<file path="src/rtl/idli_sqi_ctrl_m.sv">
// idli_sqi_ctrl_m: single-word SQI memory controller (cmd/addr/dummy/data sequencing, SCK, CS, SIO direction).
// Define IDLI_SQI_CTRL_BURST_EN to hold CS open after a transfer so a sequential request skips cmd/addr.
module idli_sqi_ctrl_m (
    input  logic        i_sqc_gck,
    input  logic        i_sqc_rst,
    input  logic        i_sqc_req_vld,
    output logic        o_sqc_req_rdy,
    input  logic        i_sqc_req_wr,
    input  logic [15:0] i_sqc_req_addr,
    input  logic [15:0] i_sqc_req_data,
    output logic        o_sqc_rsp_vld,
    output logic [15:0] o_sqc_rsp_data,
    output logic        o_sqc_sck,
    output logic        o_sqc_cs,
    output logic [3:0]  o_sqc_sio,
    output logic        o_sqc_sio_oe,
    input  logic [3:0]  i_sqc_sio
);
    localparam logic [2:0] ST_IDLE  = 3'd0;
    localparam logic [2:0] ST_CMD   = 3'd1;
    localparam logic [2:0] ST_ADDR  = 3'd2;
    localparam logic [2:0] ST_DUMMY = 3'd3;
    localparam logic [2:0] ST_DATA  = 3'd4;
    localparam logic [2:0] ST_DONE  = 3'd5;
`ifdef IDLI_SQI_CTRL_BURST_EN
    localparam logic [2:0] ST_HOLD  = 3'd6;
`endif

    logic [2:0]  state_q, state_d;
    logic [2:0]  cnt_q;
    logic        ph_q;
    logic        wr_q;
    logic [15:0] addr_q, data_q, sh_q, rsp_q;
    logic        rsp_vld_q;
    logic        acc, last, in_txn;
    logic [1:0]  idx;
    logic [15:0] word;

    assign in_txn = state_q inside {ST_CMD, ST_ADDR, ST_DUMMY, ST_DATA};
    assign last   = ph_q && cnt_q == ((state_q == ST_ADDR || state_q == ST_DATA) ? 3'd3 : 3'd1);
    assign acc    = i_sqc_req_vld && o_sqc_req_rdy;

`ifdef IDLI_SQI_CTRL_BURST_EN
    logic pend_q;
    logic seq;
    // 0xFFFF -> 0x0000 is deliberately not treated as sequential
    assign seq           = i_sqc_req_wr == wr_q && addr_q != 16'hFFFF && i_sqc_req_addr == addr_q + 16'd1;
    assign o_sqc_req_rdy = state_q == ST_IDLE || state_q == ST_HOLD;
    assign o_sqc_cs      = in_txn || state_q == ST_HOLD;
`else
    assign o_sqc_req_rdy = state_q == ST_IDLE;
    assign o_sqc_cs      = in_txn;
`endif

    always_comb begin
        state_d = state_q;
        case (state_q)
            ST_IDLE:  state_d = acc ? ST_CMD : ST_IDLE;
            ST_CMD:   state_d = last ? ST_ADDR : ST_CMD;
            ST_ADDR:  state_d = last ? (wr_q ? ST_DATA : ST_DUMMY) : ST_ADDR;
            ST_DUMMY: state_d = last ? ST_DATA : ST_DUMMY;
`ifdef IDLI_SQI_CTRL_BURST_EN
            ST_DATA:  state_d = last ? ST_HOLD : ST_DATA;
            ST_DONE:  state_d = pend_q ? ST_CMD : ST_IDLE;
            ST_HOLD:  state_d = acc ? (seq ? ST_DATA : ST_DONE) : ST_HOLD;
`else
            ST_DATA:  state_d = last ? ST_DONE : ST_DATA;
            ST_DONE:  state_d = ST_IDLE;
`endif
            default:  state_d = ST_IDLE;
        endcase
    end

    // Every field is sent MSB slice first; the command byte sits in the top half of the word
    assign idx            = 2'd3 - cnt_q[1:0];
    assign word           = state_q == ST_CMD ? {6'b0, 1'b1, ~wr_q, 8'h00} : state_q == ST_ADDR ? addr_q : data_q;
    assign o_sqc_sio_oe   = state_q == ST_CMD || state_q == ST_ADDR || (state_q == ST_DATA && wr_q);
    assign o_sqc_sio      = o_sqc_sio_oe ? word[{idx, 2'b00} +: 4] : 4'h0;
    assign o_sqc_sck      = ph_q;
    assign o_sqc_rsp_vld  = rsp_vld_q;
    assign o_sqc_rsp_data = (rsp_vld_q && wr_q) ? 16'h0000 : rsp_q;

    always_ff @(posedge i_sqc_gck) begin
        if (i_sqc_rst) begin
            state_q   <= ST_IDLE;
            cnt_q     <= 3'd0;
            ph_q      <= 1'b0;
            rsp_vld_q <= 1'b0;
            rsp_q     <= 16'h0000;
`ifdef IDLI_SQI_CTRL_BURST_EN
            pend_q    <= 1'b0;
`endif
        end else begin
            state_q   <= state_d;
            ph_q      <= in_txn && !ph_q;
            cnt_q     <= last ? 3'd0 : (in_txn && ph_q) ? cnt_q + 3'd1 : cnt_q;
            rsp_vld_q <= state_q == ST_DATA && last;
            if (acc) begin
                wr_q   <= i_sqc_req_wr;
                addr_q <= i_sqc_req_addr;
                data_q <= i_sqc_req_data;
            end
            if (state_q == ST_DATA && ph_q)
                sh_q <= {sh_q[11:0], i_sqc_sio};
            if (state_q == ST_DATA && last && !wr_q)
                rsp_q <= {sh_q[11:0], i_sqc_sio};
`ifdef IDLI_SQI_CTRL_BURST_EN
            pend_q    <= state_q == ST_HOLD && acc && !seq;
`endif
        end
    end
endmodule

</file>
<file path="config.mk">
export PLATFORM = ihp-sg13g2
export DESIGN_NAME = idli_sqi_ctrl_m
export DESIGN_NICKNAME = d
export VERILOG_FILES = /design/src/rtl/idli_sqi_ctrl_m.sv
export SDC_FILE = /design/constraint.sdc
export NUM_CORES = 1
export LEC_CHECK = 0
export BUFFER_PORTS_ARGS = -buffer_cell sg13g2_buf_2
export CORE_ASPECT_RATIO = 0.75
export CORE_UTILIZATION = 47
export DETAILED_ROUTE_END_ITERATION = 10
export PLACE_DENSITY = 0.77
export SKIP_CTS_REPAIR_TIMING = 1
export SYNTH_ARGS = -nofsm -noshare
export SYNTH_HDL_FRONTEND = slang
export SYNTH_SLANG_ARGS = --single-unit
</file>
<file path="constraint.sdc">
create_clock -name i_sqc_gck -period 1 [get_ports i_sqc_gck]
set_input_delay 0.05 -clock i_sqc_gck [delete_from_list [all_inputs] [get_ports i_sqc_gck]]
set_output_delay 0.05 -clock i_sqc_gck [all_outputs]
set_load 0.02 [all_outputs]
</file>
Word-level counts from Yosys, hierarchy flattened
Index checks and enable logic that the tools add are counted.

Input port bits: 40. Flip-flop bits (word level): 69. Output and inout port bits: 25.

Multiplexer cells: 12. Reductions and logical operators: 19. Shift operators: 1. Bitwise logic cells: 2. Equality and inequality tests: 5. Add/subtract/negate cells: 2.

Operators by type and width (number): $mux W16 (3); $shiftx A16 B5 Y4 (1); $pmux W3 S5 (1); $logic_and A1 B1 Y1 (9); $mux W3 (3); $eq A3 B2 Y1 const B (2); $mux W2 (2); $mux W4 (1); $reduce_and A2 Y1 (2); $reduce_bool A4 Y1 (1); $add A3 B1 Y3 const B (1); $eq A3 B1 Y1 const B (1); $eq A3 B2 Y1 (1); $eq A3 B3 Y1 const B (1); $logic_not A3 Y1 (1); $logic_or A1 B1 Y1 (3); $logic_not A1 Y1 (2); $mux W1 (2); $not A1 Y1 (2); $reduce_or A2 Y1 (1); $sub A2 B2 Y2 const A (1).

Depth between registers and ports, before layout
Gate-level depths: netlist of the first run.

Word-level depth: 7. Mapped depth: 8. Gate-level depth less buffers: 5.

Worst setup path after synthesis of the first run
Ideal clock, no wire load.

Kind: register to register. Start point: reg ph_q, in the netlist o_sqc_sck. End point: reg rsp_q[10]. Setup slack: -143 ps. Period minus slack after synthesis: 1143 ps. Setup time: 128 ps. Stages on the path, launching flop included: 7. Data arrival time: 1015 ps. Cell sequence: dfrbpq_1 nand2_2 or2_1 nor4_2 buf_8 nand2_2 a21oi_2.

Word-level cells in the longest chain between the ends: 3.

RTL lines: from (decl) (RTL line 31) `logic ph_q;`; from (signal assigned) (RTL line 95) `ph_q <= in_txn && !ph_q;`; $logic_and A1 B1 Y1 (RTL line 40) `assign last = ph_q && cnt_q == ((state_q == ST_ADDR || state_q == ST_DATA) ? 3'd3 : 3'd1);`; $logic_and A1 B1 Y1 (2 in a row) (RTL line 105) `if (state_q == ST_DATA && last && !wr_q)`; to (signal assigned) (RTL line 106) `rsp_q <= {sh_q[11:0], i_sqc_sio};`; to (decl) (RTL line 33) `logic [15:0] addr_q, data_q, sh_q, rsp_q;`.

No other way between the ends. A chain may end at the register's enable or synchronous reset.

Final worst setup path of the first run
Start point: reg state_q[1]. End point: out o_sqc_sio[1].

Word-level cells in the longest chain between the ends: 5.

RTL lines: from (decl) (RTL line 29) `logic [2:0] state_q, state_d;`; from (signal assigned) (RTL line 94) `state_q <= state_d;`; $eq A3 B2 Y1 (RTL line 76, 77); $mux W16 (2 in a row) (RTL line 76) `assign word = state_q == ST_CMD ? {6'b0, 1'b1, ~wr_q, 8'h00} : state_q == ST_ADDR ? addr_q : data_q;`; $shiftx A16 B5 Y4 (RTL line 78) `assign o_sqc_sio = o_sqc_sio_oe ? word[{idx, 2'b00} +: 4] : 4'h0;`; $mux W4 * (RTL line 78); to (decl) (RTL line 15) `output logic [3:0] o_sqc_sio,`.

Every way passes the cells marked *; elsewhere a longest branch is shown, timed or not.

==> metrics.csv, run 1 <==
metric;value;unit
rsz0062_at_grt;true;
area_growth;46.1;%
clkSlewWorstSetupHoldPaths;0.04;ns
final_nets;566;
synth_flop_cell;dfrbpq_1;
startpoint_type;flip-flop;
cp.required;0.95;ns
dp_cells;461;
dp_slack;-0.0884;ns
grt_pass1_wl;17.1;mm
maxCapViolations;0;
relSlewSlack;90.1;%
cts-root-buf;buf_4;
layout_setup_ws;-0.382;ns
slowest_delay;0.22;ns
die_h;134;um
worstPathMaxFanout;6;
slew_violations;0;
vias_per_cell;5.19;
taps;0;
ys_top_cells_by_count;dfrbpq_1 (69), mux2_1 (44), nand2_1 (33);
fp.dieArea;22300;sq um
grt_pass1_vias;2760;
antenna_found_initial;0;
drive_gt1_share;33.0;%
fin_crit;1.38;ns
drtIter0Drc;120;
dp_hpwl;8.82;mm
detail_route.wirelength;12.8;mm
synth_cells;300;
syn_avg_cell_area;20.4;sq um
avgRoutedWirePerCell;23.7;um
crit_type;flip-flop to primary output;
clkLatencyLatePin;0.33;ns
grt_usage;6.83;%
portBuffers;64;
fin_crit_sh;138;%
yosys-top-cells-area;dfrbpq_1 (55%), mux2_1 (13%), nand2_1 (3.9%), mux4_1 (3.7%), and2_1 (2.5%);
diodes;0;
synthDistinctLibCells;31;
synth_seq_cells;69;
hold_path.class;primary input to flip-flop;
hold_viol;0;
leakage;294;nW
path_common_cell;buf_2;
clock_sinks;69;
post-synth-top-area-fraction;55.2;%
cts_tree;built;
ant_nets;0;
synth_area;6120;sq um
crit_family;buffers and inverters;
die_w;167;um
first_pass_iters;4;
gp_congestion;0.537;
r2r-start;state_q[1];
vias;2796;
setup_viol_count_final;72;
placeableCoreArea;12400;sq um
rows;25;
synth_top_area_cell;dfrbpq_1;
grt_max_degree;17;
min_from;i_sqc_rst;
ir_worst_vdd;18100;uV
clk_path_buf_depth;2;
ys_warn_count;1;
powerDensity;766;nW/um^2
drv_fanout;1;
htree_levels;4;
grt-ovfl-total;0;
crit_start;state_q[1];
path_cells;buf_2, nand3_1, buf_8, mux4_1, a221oi_1, nor2_1, buf_2;
status;complete, but fails checks;
drc;0;
timing.fmax;0.724;GHz
post-route-util;72.2;%
start_util;49.4;%
violations;fanout limit, setup timing;
ios;65;
numCtsBuffers;17;
yosys.cell_count.top_type;dfrbpq_1;
max_slew.worst_pin.slew;0.249;ns
cp_num_buf_inv;3;
crit_path_end_kind;primary output;
clock_skew;0.00620;ns
cp_slowest_cell;dfrbpq_2;
stdcell_count;539;
critical_path_arrival;1.33;ns
ys_seq_area_share;55.2;%
worst reg2reg max path, stage by stage, from the launching register on:
cell      delay (ns)
dfrbpq_2        0.21
buf_1           0.09
inv_1           0.04
nand2_1         0.06
nor4_1          0.19
buf_4           0.19
buf_2           0.11
mux2_1          0.18
placed cells by master, fill, tap and decap left out, types with 7 or more instances in the layout:
| cell | instances |
|---|---|
| a21oi_2 | 19 |
| and2_1 | 16 |
| buf_1 | 35 |
| buf_2 | 74 |
| buf_4 | 7 |
| buf_8 | 27 |
| dfrbpq_1 | 64 |
| dlygate4sd3_1 | 38 |
| inv_1 | 18 |
| mux2_1 | 44 |
| nand2_1 | 7 |
| nand2_2 | 37 |
| nor2_1 | 10 |
| o21ai_1 | 8 |
| tiehi | 69 |
state kept, by name (all words and copies together) (netlist names):
name,count
addr_q,16
cnt_q,3
data_q,16
o_sqc_rsp_vld,1
o_sqc_sck,1
rsp_q,16
sh_q,12
state_q,3
wr_q,1
final cells by class:
type                       count  area, sq um
inverter                       7         38.1
sequential                    69         3390
clock inverter                11         59.9
multi-input combinational    202         2670
tie                           69          501
timing repair buffer         160         1860
fill                         512         3440
clock buffer                  21          421
logic make-up (layout without fill, tap and decap cells):
kind of cell              count (synthesis)  after routing  synth area share (%)
other                                     1             69                 0.119
AOI/OAI and AO/OA                        42             42                  7.76
muxes                                    50             50                  16.8
xor gates and xnor gates                  5              5                  1.19
and+or+nand+nor                         105            105                  15.0
DFF                                      69             69                  55.2
buffers and inverters                    28            199                  3.88
metal layers:
layer / vias to the layer above / part of all wire, % / GRT usage [%] / wire length (um)
Metal1: 1494 / - / - / -
Metal5: - / 0 / 0 / 0
Metal2: 1235 / 56 / 16.7 / 7170
Metal4: 0 / 2.7 / 0 / 342
Metal3: 67 / 41 / 11.3 / 5260
worst paths after layout:
kind	to	slack (ns)	depth (start not counted)
worst min register to register	rsp_q[6]	0.30	2
worst max-delay path	o_sqc_sio[1]	-0.38	7
worst max register to register	data_q[13]	-0.20	7
worst min-delay path	rsp_q[15]	0.07	3
power breakdown:
group	internal [mW]	switching (mW)	total (mW)
combinational	0.379	0.225	0.604
clock	1.28	0.800	2.08
sequential	4.05	0.113	4.17
total	5.72	1.14	6.85
metrics by stage:
stage          total power, mW  TNS [ns]  hold slack (ns)  cell area (sq um)
2_1_floorplan             4.49    -0.568            0.146               6640
3_3_place_gp              4.65     -1.54            0.214               7460
3_5_place_dp              4.67     -2.87            0.215               7460
4_1_cts                   6.74     -8.47           -0.135               7940
5_1_grt                   7.08    -13.06           0.0457               8940
6_report                  6.85     -8.88           0.0720               8940
Power figures use the tool's default switching activity.
==> run 2: changes to the inputs <==
--- a/config.mk
+++ b/config.mk
@@ -7,9 +7,9 @@
 export LEC_CHECK = 0
 export BUFFER_PORTS_ARGS = -buffer_cell sg13g2_buf_2
 export CORE_ASPECT_RATIO = 0.75
-export CORE_UTILIZATION = 47
+export CORE_UTILIZATION = 50
 export DETAILED_ROUTE_END_ITERATION = 10
-export PLACE_DENSITY = 0.77
+export PLACE_DENSITY = 0.81
 export SKIP_CTS_REPAIR_TIMING = 1
 export SYNTH_ARGS = -nofsm -noshare
 export SYNTH_HDL_FRONTEND = slang
==> metrics.csv, run 2 (synthesis results as in run 1) <==
metric;value;unit;change
hold_path.class;primary input to flip-flop;;
detail_route.wirelength;14.2;mm;+11%
path_cells;buf_1, a21o_1, buf_2, a221oi_1, a221oi_1, nor2_1, buf_2;;
drive_gt1_share;33.6;%;+0.61 points
wl_metal4;848;um;+150%
ant_nets;0;;unchanged
fp.dieArea;21300;sq um;-4.6%
cts_tree;built;;
crit_path_end_kind;primary output;;
worstPathMaxFanout;6;;unchanged
drt-metal2-wl;7.66;mm;+6.8%
crit_type;flip-flop to primary output;;
cp_slowest_cell;dfrbpq_2;;
fillers;406;;-21%
cp_num_buf_inv;3;;unchanged
design_area;9160;sq um;+2.5%
max_slew.worst_pin.slew;0.236;ns;-0.0130 ns
drv_fanout;1;;unchanged
layout_common_cells;buf_2 (77), tiehi (69), dfrbpq_1 (63), mux2_1 (44);;
htree_levels;4;;unchanged
antenna_found_initial;0;;unchanged
numCtsBuffers;17;;unchanged
finalPower;6.92;mW;+1.0%
crit_family;compound AO/OA/AOI/OAI gates;;
hold_viol;0;;unchanged
relSlewSlack;90.6;%;+0.52 points
start_util;53.0;%;+3.6 points
final_nets;580;;+2.5%
grt_usage;7.27;%;+0.44 points
rsz0062_at_grt;true;;
status;complete, but fails checks;;
first_pass_iters;4;;unchanged
clkLatencyLatePin;0.33;ns;about the same
grt_max_degree;17;;unchanged
post-route-util;79.4;%;+7.2 points
drtIter0Drc;261;;+120%
setup_viol_count_final;83;;+15%
taps;0;;unchanged
fin_crit;1.45;ns;+0.0663 ns
portBuffers;64;;unchanged
maxCapViolations;0;;unchanged
rows;24;;-4.0%
metal3_length;5.63;mm;+7.1%
grt_pass1_vias;2721;;-1.4%
clk_path_buf_depth;2;;unchanged
cts-root-buf;buf_4;;
grt_pass1_wl;17.3;mm;+1.6%
slowest_delay;0.22;ns;about the same
cp.required;0.95;ns;about the same
largestRegisters;addr_q (16), data_q (16), rsp_q (16);;
placeableCoreArea;11500;sq um;-6.8%
die_h;131;um;-2.2%
area_growth;49.7;%;
vias;3008;;+7.6%
dpl_cell_area;7570;sq um;+1.5%
slew_violations;0;;unchanged
violations;fanout limit, setup timing;;
fin_crit_sh;145;%;+6.6 points
dp_hpwl;8.97;mm;+1.7%
powerDensity;756;nW/um^2;-1.4%
ir_worst_vdd;10700;uV;-41%
timing.fmax;0.690;GHz;-4.6%
drc;0;;unchanged
final_common_cell;buf_2;;
ios;65;;unchanged
clock_skew;0.00304;ns;-0.00316 ns
die_w;163;um;-2.4%
grt-ovfl-total;0;;unchanged
layout_setup_ws;-0.448;ns;-0.0663 ns
leakage;238;nW;-19%
clock_sinks;69;;unchanged
diodes;0;;unchanged
critical_path_arrival;1.40;ns;+0.07 ns
clkSlewWorstSetupHoldPaths;0.03;ns;about the same
gp_congestion;0.492;;-8.4%
dp_slack;-0.111;ns;-0.0227 ns
vias_per_cell;5.44;;+4.9%
avgRoutedWirePerCell;25.6;um;+8.0%
startpoint_type;flip-flop;;
## run 2: changes by cell type in the layout (fill, tap and decap cells not counted), sizes merged
cell,previous run,this run
buf,143,157
## run 2: cell type report
| class | count | area, sq um | area share [%] |
|---|---|---|---|
| flip-flops and latches | 69 | 3390 | 37.0 |
| inverters | 7 | 39.9 | 0.436 |
| multi-input cells | 202 | 2650 | 28.9 |
| repair buffers | 174 | 2100 | 23.0 |
| clock buffers | 21 | 421 | 4.59 |
| clock inverters | 11 | 59.9 | 0.653 |
| tie cells | 69 | 501 | 5.47 |
## run 2: path summary, 6_finish.rpt
check | cells past startpoint | from | slack, ns | end
max | 7 | state_q[1] | -0.45 | o_sqc_sio[1]
min | 5 | i_sqc_req_vld | 0.11 | state_q[0]
max reg2reg | 8 | state_q[1] | -0.23 | cnt_q[2]
min reg2reg | 2 | rsp_q[1] | 0.30 | rsp_q[1]
## run 2: stage by stage
step | instances | setup TNS (ns) | hold WS (ns)
after global placement | 463 | -0.481 | 0.219
after detailed placement | 463 | -2.70 | 0.223
after CTS | 495 | -8.38 | -0.126
after global routing | 553 | -16.01 | 0.128
after floorplan | 368 | -0.568 | 0.146
final | 553 | -10.04 | 0.112
## run 2: power by group
group	total (mW)	switching, mW	internal (mW)
clock network	2.10	0.820	1.28
registers	4.17	0.119	4.05
logic	0.648	0.255	0.393
## run 2: routing by layer
metal	global-route usage, %	vias up	share of wire [%]
Metal1	-	1519	-
Metal2	17.8	1351	54
Metal3	11.8	136	40
Metal4	0	2	6.0
Metal5	0	-	0.11
## run 2: worst register-to-register path, stage delays in order, from the launching register on
cell and delay, ns:
dfrbpq_2 0.22, buf_2 0.09, buf_2 0.07, nor2_2 0.08
buf_2 0.10, xnor2_1 0.16, nand4_1 0.17, xor2_1 0.14
nor2_1 0.07
